### config.mk
export PLATFORM = asap7
export DESIGN_NAME = cacheline_adapter
export DESIGN_NICKNAME = d
export VERILOG_FILES = /design/src/rtl/cacheline_adapter.sv
export SDC_FILE = /design/constraint.sdc
export NUM_CORES = 2
export LEC_CHECK = 0
export BUFFER_PORTS_ARGS = -buffer_cell BUFx2_ASAP7_75t_R
export CAP_MARGIN = 20
export CELL_PAD_IN_SITES_DETAIL_PLACEMENT = 1
export CELL_PAD_IN_SITES_GLOBAL_PLACEMENT = 1
export CORE_ASPECT_RATIO = 1.2
export CORE_MARGIN = 0.5
export CORE_UTILIZATION = 44
export CORNER = WC
export DETAILED_ROUTE_END_ITERATION = 6
export GPL_TIMING_DRIVEN = 0
export PLACE_DENSITY = 0.78
export SETUP_SLACK_MARGIN = 15.0
export SLEW_MARGIN = 20
export SYNTH_ARGS = -nofsm -noshare
export SYNTH_HDL_FRONTEND = slang
export SYNTH_SLANG_ARGS = --single-unit
### constraint.sdc
# times in ps, capacitances in fF
create_clock -name clk -period 514 [get_ports clk]
set_input_delay 77.1 -clock clk [delete_from_list [all_inputs] [get_ports clk]]
set_output_delay 77.1 -clock clk [all_outputs]
set_load 1 [all_outputs]
### src/rtl/cacheline_adapter.sv
// cacheline_adapter
//   Sits directly downstream of the data cache dfp port. One 256-bit line
//   read or write becomes a 4-beat, 64-bit burst on the banked-memory side;
//   a single-cycle dfp_resp marks completion. One transaction in flight.
//
// Configuration macro:
//   CACHELINE_ADAPTER_RADDR_FILTER_EN - when defined, a returning read beat is
//   accepted only if its bmem_raddr line tag matches the requested line.
//   When undefined, bmem_raddr is ignored.
//
// Ports:
//   clk, rst      clock; synchronous active-high reset
//   dfp_addr      line address from cache (low OFFSET_BITS ignored)
//   dfp_read      line read request, held until dfp_resp
//   dfp_write     line write request, held until dfp_resp (wins over read)
//   dfp_wdata     line to write, sampled when the request is accepted
//   dfp_rdata     last assembled read line; valid while dfp_resp=1
//   dfp_resp      one-cycle completion pulse
//   bmem_addr     line-aligned burst address
//   bmem_read     burst read command (high only while waiting for accept)
//   bmem_write    write beat valid
//   bmem_wdata    write beat data
//   bmem_ready    memory accepts command/beat this cycle
//   bmem_raddr    line tag of returning read beat
//   bmem_rdata    read beat data
//   bmem_rvalid   read beat valid
//   state_dbg     current FSM state encoding
//
// Handshake: a command or write beat transfers on a cycle where the adapter
// drives bmem_read/bmem_write high and bmem_ready is high; while bmem_ready is
// low the adapter holds command, address and data unchanged. Read beats
// transfer on every bmem_rvalid cycle in RD_DATA with no back-pressure.
module cacheline_adapter #(
    parameter int LINE_BITS   = 256,
    parameter int BEAT_BITS   = 64,
    parameter int BEATS       = LINE_BITS / BEAT_BITS,
    parameter int OFFSET_BITS = $clog2(LINE_BITS / 8)
) (
    input  logic                 clk,
    input  logic                 rst,
    input  logic [31:0]          dfp_addr,
    input  logic                 dfp_read,
    input  logic                 dfp_write,
    input  logic [LINE_BITS-1:0] dfp_wdata,
    output logic [LINE_BITS-1:0] dfp_rdata,
    output logic                 dfp_resp,
    output logic [31:0]          bmem_addr,
    output logic                 bmem_read,
    output logic                 bmem_write,
    output logic [BEAT_BITS-1:0] bmem_wdata,
    input  logic                 bmem_ready,
    input  logic [31:0]          bmem_raddr,
    input  logic [BEAT_BITS-1:0] bmem_rdata,
    input  logic                 bmem_rvalid,
    output logic [2:0]           state_dbg
);

    localparam int CNT_BITS = $clog2(BEATS);
    localparam logic [CNT_BITS-1:0] LAST_BEAT = CNT_BITS'(BEATS - 1);
    localparam logic [CNT_BITS-1:0] CNT_ONE   = CNT_BITS'(1);

    typedef enum logic [2:0] {
        IDLE     = 3'd0,
        RD_REQ   = 3'd1,
        RD_DATA  = 3'd2,
        WR_BURST = 3'd3,
        RESP     = 3'd4
    } state_t;

    state_t                state_q, state_d;
    logic [CNT_BITS-1:0]   cnt_q, cnt_d;
    logic [31:0]           addr_q;
    logic [LINE_BITS-1:0]  wbuf_q;
    logic [LINE_BITS-1:0]  rbuf_q;
    logic [LINE_BITS-1:0]  rdata_q;
    logic [LINE_BITS-1:0]  rbuf_ins;
    logic                  accept_req;
    logic                  take_beat;
    logic                  beat_ok;

`ifdef CACHELINE_ADAPTER_RADDR_FILTER_EN
    assign beat_ok = (bmem_raddr[31:OFFSET_BITS] == addr_q[31:OFFSET_BITS]);
    wire unused_ok = &{1'b0, bmem_raddr[OFFSET_BITS-1:0], dfp_addr[OFFSET_BITS-1:0]};
`else
    assign beat_ok = 1'b1;
    wire unused_ok = &{1'b0, bmem_raddr, dfp_addr[OFFSET_BITS-1:0]};
`endif

    // Line being assembled with the current beat dropped into its slot. On the
    // final beat this is the complete line, so the output register can load it
    // in the same edge that enters RESP.
    always_comb begin
        rbuf_ins = rbuf_q;
        rbuf_ins[cnt_q*BEAT_BITS +: BEAT_BITS] = bmem_rdata;
    end

    always_comb begin
        state_d    = state_q;
        cnt_d      = cnt_q;
        bmem_read  = 1'b0;
        bmem_write = 1'b0;
        bmem_wdata = '0;
        dfp_resp   = 1'b0;
        accept_req = 1'b0;
        take_beat  = 1'b0;
        case (state_q)
            IDLE: begin
                if (dfp_write) begin
                    accept_req = 1'b1;
                    cnt_d      = '0;
                    state_d    = WR_BURST;
                end else if (dfp_read) begin
                    accept_req = 1'b1;
                    state_d    = RD_REQ;
                end
            end
            RD_REQ: begin
                bmem_read = 1'b1;
                if (bmem_ready) begin
                    cnt_d   = '0;
                    state_d = RD_DATA;
                end
            end
            RD_DATA: begin
                if (bmem_rvalid && beat_ok) begin
                    take_beat = 1'b1;
                    cnt_d     = cnt_q + CNT_ONE;
                    if (cnt_q == LAST_BEAT) state_d = RESP;
                end
            end
            WR_BURST: begin
                bmem_write = 1'b1;
                bmem_wdata = wbuf_q[cnt_q*BEAT_BITS +: BEAT_BITS];
                if (bmem_ready) begin
                    cnt_d = cnt_q + CNT_ONE;
                    if (cnt_q == LAST_BEAT) state_d = RESP;
                end
            end
            RESP: begin
                dfp_resp = 1'b1;
                state_d  = IDLE;
            end
            default: state_d = IDLE;
        endcase
    end

    always_ff @(posedge clk) begin
        if (rst) begin
            state_q <= IDLE;
            cnt_q   <= '0;
            addr_q  <= '0;
            wbuf_q  <= '0;
            rbuf_q  <= '0;
            rdata_q <= '0;
        end else begin
            state_q <= state_d;
            cnt_q   <= cnt_d;
            if (accept_req) begin
                addr_q <= {dfp_addr[31:OFFSET_BITS], {OFFSET_BITS{1'b0}}};
                wbuf_q <= dfp_wdata;
            end
            if (take_beat) begin
                rbuf_q <= rbuf_ins;
                if (cnt_q == LAST_BEAT) rdata_q <= rbuf_ins;
            end
        end
    end

    assign bmem_addr = addr_q;
    assign dfp_rdata = rdata_q;
    assign state_dbg = state_q;

endmodule

### asap7_excerpts/config.mk
# Some lines of asap7/config.mk
# A value set with ?= is a default, which the design's own settings replace.
export DONT_USE_CELLS          = *x1p*_ASAP7* *xp*_ASAP7*
export DONT_USE_CELLS          += SDF* ICG*
export IO_PLACER_H             ?= M4
export IO_PLACER_V             ?= M5
export PLACE_DENSITY ?= 0.60
export MIN_ROUTING_LAYER       ?= M2
export MIN_CLK_ROUTING_LAYER   ?= M4
export MAX_ROUTING_LAYER       ?= M7
### asap7_excerpts/tech.lef
# Some lines of asap7/lef/asap7_tech_1x_201209.lef
LAYER M1
  TYPE ROUTING ;
  DIRECTION VERTICAL ;
  PITCH 0.036 ;
  WIDTH 0.018 ;
END M1
LAYER M2
  TYPE ROUTING ;
  DIRECTION HORIZONTAL ;
  WIDTH 0.018 ;
  PITCH 0.045 0.036 ;
END M2
LAYER M3
  TYPE ROUTING ;
  DIRECTION VERTICAL ;
  PITCH 0.036 ;
  WIDTH 0.018 ;
END M3
LAYER M4
  TYPE ROUTING ;
  DIRECTION HORIZONTAL ;
  PITCH 0.048 ;
  WIDTH 0.024 ;
END M4
LAYER M5
  TYPE ROUTING ;
  DIRECTION VERTICAL ;
  PITCH 0.048 ;
  WIDTH 0.024 ;
END M5
LAYER M6
  TYPE ROUTING ;
  DIRECTION HORIZONTAL ;
  PITCH 0.064 ;
  WIDTH 0.032 ;
END M6
LAYER M7
  TYPE ROUTING ;
  DIRECTION VERTICAL ;
  PITCH 0.064 ;
  WIDTH 0.032 ;
  TYPE ROUTING ;
  DIRECTION VERTICAL ;
END M7
# Some lines of asap7/lef/asap7sc7p5t_28_R_1x_220121a.lef
SITE asap7sc7p5t
  CLASS CORE ;
  SIZE 0.054 BY 0.270 ;
END asap7sc7p5t
### asap7_excerpts/setRC.tcl
# Some lines of asap7/setRC.tcl
# Resistance in kohm and capacitance in fF, per um of wire. Final timing uses extracted values instead.
set_layer_rc -layer M2 -resistance 4.62311E-02 -capacitance 1.84542E-01
set_layer_rc -layer M3 -resistance 3.63251E-02 -capacitance 1.53955E-01
set_layer_rc -layer M4 -resistance 2.03083E-02 -capacitance 1.89434E-01
set_layer_rc -layer M5 -resistance 1.93005E-02 -capacitance 1.71593E-01
set_layer_rc -layer M6 -resistance 1.18619E-02 -capacitance 1.76146E-01
set_layer_rc -layer M7 -resistance 1.25311E-02 -capacitance 1.47030E-01
set_wire_rc -signal -resistance 3.23151E-02 -capacitance 1.73323E-01
set_wire_rc -clock -resistance 5.13971E-02 -capacitance 1.44549E-01
### asap7_excerpts/cells.lib
/* Excerpt of the cell library that the flow read, with its values unchanged. It holds, for a
   selection of cell families, the type with the most total area after synthesis. Some cells of the
   worst setup path after synthesis are included. Delay tables are given for some arcs of that path.
   The other tables are samples, cut to their first index points. Units and nominal conditions, the
   same in each file, are given once. Everything else is left out. */
/* asap7/lib/NLDM/asap7sc7p5t_INVBUF_RVT_SS_nldm_220122.lib.gz */
library (asap7sc7p5t_INVBUF_RVT_SS_nldm_211120) {
  delay_model : table_lookup;
  capacitive_load_unit (1,ff);
  leakage_power_unit : "1pW";
  time_unit : "1ps";
  voltage_unit : "1V";
  input_threshold_pct_fall : 50;
  input_threshold_pct_rise : 50;
  nom_temperature : 100;
  nom_voltage : 0.63;
  output_threshold_pct_fall : 50;
  output_threshold_pct_rise : 50;
  slew_lower_threshold_pct_fall : 10;
  slew_lower_threshold_pct_rise : 10;
  slew_upper_threshold_pct_fall : 90;
  slew_upper_threshold_pct_rise : 90;
  operating_conditions (PVT_0P63V_100C) {
    process : 1;
    temperature : 100;
    voltage : 0.63;
  }
  cell (BUFx3_ASAP7_75t_R) {
    area : 0.08748;
    leakage_power () {
      value : 2828.85;
    }
    pin (Y) {
      direction : output;
      function : "A";
      max_capacitance : 92.16;
    }
    pin (A) {
      direction : input;
      capacitance : 0.587707;
      rise_capacitance : 0.587656;
      fall_capacitance : 0.587707;
    }
  }
}
/* asap7/lib/NLDM/asap7sc7p5t_OA_RVT_SS_nldm_211120.lib.gz */
library (asap7sc7p5t_OA_RVT_SS_nldm_211120) {
  lu_table_template (delay_template_7x7_x1) {
    variable_1 : input_net_transition;
    variable_2 : total_output_net_capacitance;
  }
  power_lut_template (power_template_7x7_x1) {
    variable_1 : input_transition_time;
    variable_2 : total_output_net_capacitance;
  }
  cell (OA211x2_ASAP7_75t_R) {
    area : 0.11664;
    leakage_power () {
      value : 2244.72;
    }
    pin (Y) {
      direction : output;
      function : "(A1 * B * C) + (A2 * B * C)";
      max_capacitance : 92.16;
      internal_power () {
        related_pin : "C";
        when : "(!A1 * A2 * B)";
        rise_power (power_template_7x7_x1) {
          index_1 ("5, 10");
          index_2 ("1.44, 2.88");
          values ( \
            "0.144204, 0.147983", \
            "0.143526, 0.147316" \
          );
        }
      }
    }
    pin (A1) {
      direction : input;
      capacitance : 0.452518;
      rise_capacitance : 0.450054;
      fall_capacitance : 0.452518;
    }
    pin (A2) {
      direction : input;
      capacitance : 0.481403;
      rise_capacitance : 0.481403;
      fall_capacitance : 0.480953;
    }
    pin (B) {
      direction : input;
      capacitance : 0.364942;
      rise_capacitance : 0.364942;
      fall_capacitance : 0.359935;
    }
    pin (C) {
      direction : input;
      capacitance : 0.375156;
      rise_capacitance : 0.375156;
      fall_capacitance : 0.368269;
    }
  }
  cell (OA21x2_ASAP7_75t_R) {
    area : 0.10206;
    pin (Y) {
      direction : output;
      function : "(A1 * B) + (A2 * B)";
      max_capacitance : 92.16;
      timing () {
        related_pin : "A2";
        timing_sense : positive_unate;
        timing_type : combinational;
        cell_fall (delay_template_7x7_x1) {
          index_1 ("5, 10, 20, 40, 80, 160, 320");
          index_2 ("1.44, 2.88, 5.76, 11.52, 23.04, 46.08, 92.16");
          values ( \
            "36.3542, 41.6425, 50.3107, 65.4492, 93.8916, 149.887, 261.491", \
            "37.5115, 42.8057, 51.4947, 66.6282, 95.089, 151.069, 262.691", \
            "40.2472, 45.5464, 54.2292, 69.3836, 97.8438, 153.856, 265.462", \
            "46.4492, 51.7218, 60.1648, 75.3019, 103.77, 159.76, 271.35", \
            "56.8295, 62.3002, 71.2346, 86.4536, 114.849, 170.728, 282.341", \
            "70.5312, 76.339, 85.5369, 101.148, 129.934, 185.633, 297.183", \
            "88.6394, 95.0506, 104.884, 120.912, 149.792, 206.081, 318.103" \
          );
        }
      }
    }
    pin (A1) {
      direction : input;
      capacitance : 0.513005;
      rise_capacitance : 0.508331;
      fall_capacitance : 0.513005;
    }
    pin (A2) {
      direction : input;
      capacitance : 0.542924;
      rise_capacitance : 0.542924;
      fall_capacitance : 0.542145;
    }
    pin (B) {
      direction : input;
      capacitance : 0.531608;
      rise_capacitance : 0.531608;
      fall_capacitance : 0.525547;
    }
  }
}
/* asap7/lib/NLDM/asap7sc7p5t_SEQ_RVT_SS_nldm_220123.lib */
library (asap7sc7p5t_SEQ_RVT_SS_nldm_220123) {
  lu_table_template (delay_template_7x7) {
    variable_1 : input_net_transition;
    variable_2 : total_output_net_capacitance;
  }
  power_lut_template (passive_power_template_7x1) {
    variable_1 : input_transition_time;
  }
  cell (DFFHQNx1_ASAP7_75t_R) {
    area : 0.2916;
    leakage_power () {
      value : 3148.24;
    }
    pin (QN) {
      direction : output;
      function : "IQN";
      max_capacitance : 46.08;
      timing () {
        related_pin : "CLK";
        timing_sense : non_unate;
        timing_type : rising_edge;
        cell_rise (delay_template_7x7) {
          index_1 ("5, 10, 20, 40, 80, 160, 320");
          index_2 ("0.72, 1.44, 2.88, 5.76, 11.52, 23.04, 46.08");
          values ( \
            "68.8935, 76.5347, 89.0468, 110.158, 148.157, 222.098, 369.315", \
            "70.7005, 78.3365, 90.8545, 111.962, 149.964, 223.905, 371.122", \
            "74.3807, 82.0118, 94.5251, 115.641, 153.635, 227.579, 374.803", \
            "81.1795, 88.81, 101.323, 122.435, 160.434, 234.392, 381.591", \
            "91.51, 99.1698, 111.686, 132.8, 170.79, 244.732, 391.961", \
            "106.218, 113.873, 126.389, 147.51, 185.513, 259.439, 406.666", \
            "126.752, 134.408, 146.944, 168.06, 206.058, 280.033, 427.459" \
          );
        }
      }
    }
    pin (CLK) {
      direction : input;
      capacitance : 0.446638;
      rise_capacitance : 0.446567;
      fall_capacitance : 0.446638;
      internal_power () {
        when : "(!D * !QN)";
        fall_power (passive_power_template_7x1) {
          index_1 ("5, 10, 20");
          values ( \
            "0.451302, 0.449199, 0.445102" \
          );
        }
      }
    }
    pin (D) {
      direction : input;
      capacitance : 0.524726;
      rise_capacitance : 0.524726;
      fall_capacitance : 0.518657;
    }
    ff (IQN,IQNN) {
      clocked_on : "CLK";
      next_state : "!D";
    }
  }
}
/* asap7/lib/NLDM/asap7sc7p5t_SIMPLE_RVT_SS_nldm_211120.lib.gz */
library (asap7sc7p5t_SIMPLE_RVT_SS_nldm_211120) {
  lu_table_template (delay_template_7x7_x1) {
    variable_1 : input_net_transition;
    variable_2 : total_output_net_capacitance;
  }
  cell (NAND2x1_ASAP7_75t_R) {
    area : 0.08748;
    leakage_power () {
      value : 1019.9;
    }
    pin (Y) {
      direction : output;
      function : "(!A) + (!B)";
      max_capacitance : 46.08;
      timing () {
        related_pin : "B";
        timing_sense : negative_unate;
        timing_type : combinational;
        cell_fall (delay_template_7x7_x1) {
          index_1 ("5, 10, 20, 40, 80, 160, 320");
          index_2 ("0.72, 1.44, 2.88, 5.76, 11.52, 23.04, 46.08");
          values ( \
            "9.04854, 12.295, 18.7377, 31.3295, 56.5121, 106.926, 207.685", \
            "10.6959, 13.9157, 20.2713, 32.9274, 58.1465, 108.504, 209.284", \
            "13.6523, 17.3212, 23.6727, 36.3268, 61.5266, 111.892, 212.49", \
            "17.6222, 22.6604, 30.5918, 43.5317, 68.4885, 118.522, 219.377", \
            "22.5577, 29.4689, 40.4363, 56.6554, 82.4762, 132.469, 232.882", \
            "28.3729, 38.0318, 53.0942, 75.6394, 108.877, 159.779, 261.03", \
            "34.65, 47.8183, 68.7592, 99.8869, 144.873, 213.552, 318.866" \
          );
        }
      }
    }
    pin (A) {
      direction : input;
      capacitance : 0.924899;
      rise_capacitance : 0.924899;
      fall_capacitance : 0.89242;
    }
    pin (B) {
      direction : input;
      capacitance : 0.924444;
      rise_capacitance : 0.924352;
      fall_capacitance : 0.924444;
    }
  }
}
## Cells and area after synthesis, for the excerpt's cell types

Instances and area:

| cell type | number | area (um2) |
|---|---|---|
| DFFHQNx1 | 736 | 214.618 |
| OA211x2 | 606 | 70.684 |
| NAND2x1 | 734 | 64.210 |
| BUFx3 | 367 | 32.105 |
| OA21x2 | 256 | 26.127 |
| types not in the excerpt (22) | 1307 | 102.235 |
| all cells | 4006 | 509.979 |

## Slew, load and delay along the worst setup path after synthesis

No wires, ideal clock.

- Kind: reg2out
- Launch clock arrival: 0.0 ps

Arcs:

| cell type | pins | edge in and out | input transition (ps) | fanout | load (fF) | arc delay (ps) |
|---|---|---|---|---|---|---|
| DFFHQNx1 | CLK to QN | rise to rise | 0.0 | 2 | 1.46 | 74.9 |
| BUFx2 | A to Y | rise to rise | 39.4 | 10 | 4.91 | 48.6 |
| BUFx2 | A to Y | rise to rise | 40.7 | 10 | 5.06 | 49.5 |
| BUFx2 | A to Y | rise to rise | 41.8 | 10 | 9.24 | 63.4 |
| NAND2x1 | B to Y | rise to fall | 70.8 | 1 | 0.36 | 18.2 |
| OA211x2 | B to Y | fall to fall | 21.0 | 1 | 0.54 | 54.1 |
| OA21x2 | A2 to Y | fall to fall | 19.9 | 1 | 1.00 | 38.6 |

- Arrival: 347.3 ps
- Data required time: 436.9 ps
- Slack: 89.6 ps

==> flow_summary.toml <==
[timing]
relSlewSlack_pct = 59.0
drv_slew = 0
finalHoldViolCount = 0
period_share_pct = 112
fin_crit_ps = 577
fin_tns_setup_ps = -7381
finalWorstSetupSlack_ps = -63.4
holdWs_ps = 9.25
rsz0062_at_grt = "yes"
fin_skew_ps = 14.6
fmax_mhz = 1730
finalSetupViolCount = 366
tightest_slew_ps = 131

[synth]
synthTopCellsByArea = "DFFHQNx1, OA211x2, NAND2x1"
async_reset_ff_share_pct = 0
synth.yosys.warnings = 1
ys_types = 27
syn_avg_cell_area_um2 = 0.127
yosys.area_share.simple_pct = 19.6
netlist.area_leader.share_pct = 42.1
synth_xor_area_share_pct = 0
synthFlopType = "DFFHQNx1"
synth_largest_area_cell = "DFFHQNx1"
syn_area_um2 = 510
yosysSeqAreaShare_pct = 42.1
ys_seq_elements = 736
synth_comb_area_leader = "compound AO/OA/AOI/OAI gates"
synth_compound_area_share_pct = 20.6
netlist_instances = 4006
synth_adder_area_share_pct = 0

[power_and_ir_drop]
power.internal_mw = 2.50
power_frac_clock_pct = 30.7
p_leak_nw = 9970
irDropWorstVdd_uv = 2350
total_power_mw = 3.39
power.switching_mw = 0.883
pwr-share-seq_pct = 46.1
combPwrFrac_pct = 23.2
sw_frac_of_total_pct = 26.1
power_density_nw_per_um2 = 5420

[critical_path]
path_max_fanout = 10
end_kind = "output pin"
crit_end = "bmem_wdata[41]"
critPathKind = "register to output pin"
cp.required_ps = 437
r2r_start = "state_dbg[0]$_SDFFE_PP0P_"
cp_data_arrival_time_ps = 500
startpoint_type = "register"
crit_slowest_cell = "DFFHQNx1"
crit_buf_inv = 4
crit_path_frequent_cell = "BUFx12f"
reg2reg_depth = 14
crit_family = "buffers and inverters"
rrSetupSlack_ps = -28
crit_cells = 7
critPathLaunch = "cnt_q[0]$_SDFFE_PP0P_"
critical-path-max-stage-delay_ps = 86
crit_chain = "BUFx6f > BUFx12f > BUFx12f > NAND2x1 > OA211x2 > OA21x2 > BUFx3"
worstReg2RegEnd = "dfp_rdata[112]$_SDFFE_PP0P_"

[layout]
nFillCells = 8087
drive_above_1_share_pct = 57.4
stdcell_count = 5414
final_common_cell = "BUFx2"
layout-area-overhead-vs-synth_pct = 22.5
final_cell_mix = "BUFx2, DFFHQNx1, NAND2x1"
final_nets = 5429
diodes = 0

[die]
fp.dieW_um = 32.1
initial_core_util_pct = 44.5
die_y_um = 38.3
design.core.area_um2 = 1150
ios = 748
rows = 137
die-area_um2 = 1230

[drt]
ant_nets = 0
wirelength_um = 14400
viasPerCell = 6.89
wl_per_cell_um = 2.66
drcViolationCount = 0
firstDrtPassIters = 4
num_vias = 37300
drt_iter0_drc = 589

[job]
cap_violations = 0

[grt]
gr-total-overflow = 0
grt_pass1_wl_um = 20000
grt_use_total_pct = 13.2
grt_pass1_vias = 34000
grt_max_degree = 25

[clock_network]
cts_made_buffers = 42
htreeDepth = 2
cts_tree = "built"
cts_buffer_depth = 3
clock_sinks = 736
clk_pin_slew_ps = 24
insertion_delay_ps = 141
cts_root_buffer = "BUFx8"

[placed_design]
io_buffer_count = 704
gp_congestion = 0.606
place_hpwl_um = 10900
dp_cells = 5057

[outcome]
violations = "negative setup slack"
outcome = "complete, but fails checks"

[min_path]
hold_class = "input port to register"
-- sequential cells by signal, summed over array words and instances, names as in the netlist --
| name | flops |
|---|---|
| cnt_q | 2 |
| state_dbg | 3 |
| dfp_rdata | 256 |
| rbuf_q | 192 |
| wbuf_q | 256 |
| bmem_addr | 27 |
-- worst min path at each step --
stage	from	to	slack, ps	depth (start not counted)
2_1_floorplan	bmem_rdata[3]	dfp_rdata[195]$_SDFFE_PP0P_	91	2
3_3_place_gp	dfp_rdata[226]$_SDFFE_PP0P_	dfp_rdata[226]$_SDFFE_PP0P_	102	3
3_5_place_dp	dfp_rdata[219]$_SDFFE_PP0P_	dfp_rdata[219]$_SDFFE_PP0P_	102	3
4_1_cts	dfp_wdata[196]	wbuf_q[196]$_SDFFE_PP0P_	0.01	3
5_1_grt	dfp_wdata[213]	wbuf_q[213]$_SDFFE_PP0P_	-0.7	3
6_report	bmem_rdata[49]	dfp_rdata[241]$_SDFFE_PP0P_	9	4
-- metrics by stage --
step	worst slack, ps	area [µm²]	util [%]
final	-63.4	625	54.5
after global routing	-81.1	625	54.5
after CTS	-68.5	606	52.8
after detailed placement	-72.7	571	49.8
after global placement	-70.6	571	49.8
after floorplan	89.6	510	-
-- logic make-up after synthesis --
family	count (synthesis)
AO/OA/AOI/OAI	933
flip-flops	736
buffers and inverters	1198
other	1
AND/OR/NAND/NOR	1138
-- per-layer routing --
layer	up-vias	GRT usage [%]	routed length [µm]
M2	20400	28.2	5230
M4	406	5.13	1460
M6	0	0	0
M3	1987	28.5	7300
M5	2	2.15	386
M1	14500	-	-
M7	-	0	0
-- final cells by class --
cell class | count | area [µm²] | area share (%)
clock inverter | 10 | 1.47 | 0.236
tie | 5 | 0.219 | 0.0350
tap | 343 | 10.0 | 1.60
buffer | 768 | 78.9 | 12.6
multi-input combinational | 2071 | 206 | 32.9
clock buffer | 66 | 17.3 | 2.77
timing repair buffer | 997 | 78.2 | 12.5
inverter | 418 | 18.5 | 2.95
sequential | 736 | 215 | 34.4
-- Yosys cell counts (2+ instances only) --
master / n
AND4x1: 2
AO21x1: 3
DFFHQNx1: 736
BUFx2: 343
OA211x2: 606
BUFx3: 367
OA21x2: 256
BUFx6f: 17
OR3x1: 2
AND2x2: 192
INVx2: 2
NAND2x1: 734
BUFx4f: 10
AOI21x1: 66
BUFx12f: 43
INVx1: 415
AND5x1: 4
NOR2x1: 197
AND3x1: 3
-- tightest hold or removal path, delay by kind of cell --
family / cells / cell delay, ps
and+or+nand+nor: 1 / 22
AOI/OAI and AO/OA: 1 / 15
buffers and inverters: 2 / 58
-- power groups by stage --
stage	clock, mW	sequential (mW)	combinational, mW
5_1_grt	1.09	1.57	0.822
3_3_place_gp	0	1.60	0.716
4_1_cts	1.05	1.56	0.760
3_5_place_dp	0	1.60	0.721
6_report	1.04	1.56	0.787
2_1_floorplan	0	1.60	0.584
-- repair_timing --
action / CTS / global route
setup endpoints to repair: 71 / 495
pin swaps: 3 / 14
hold buffers: 124 / 114
setup buffers: 9 / 22
cloned: 4 / 20
resized for setup: 183 / 203
hold endpoints to repair: 109 / 114
(Power assumes the default switching activity.)
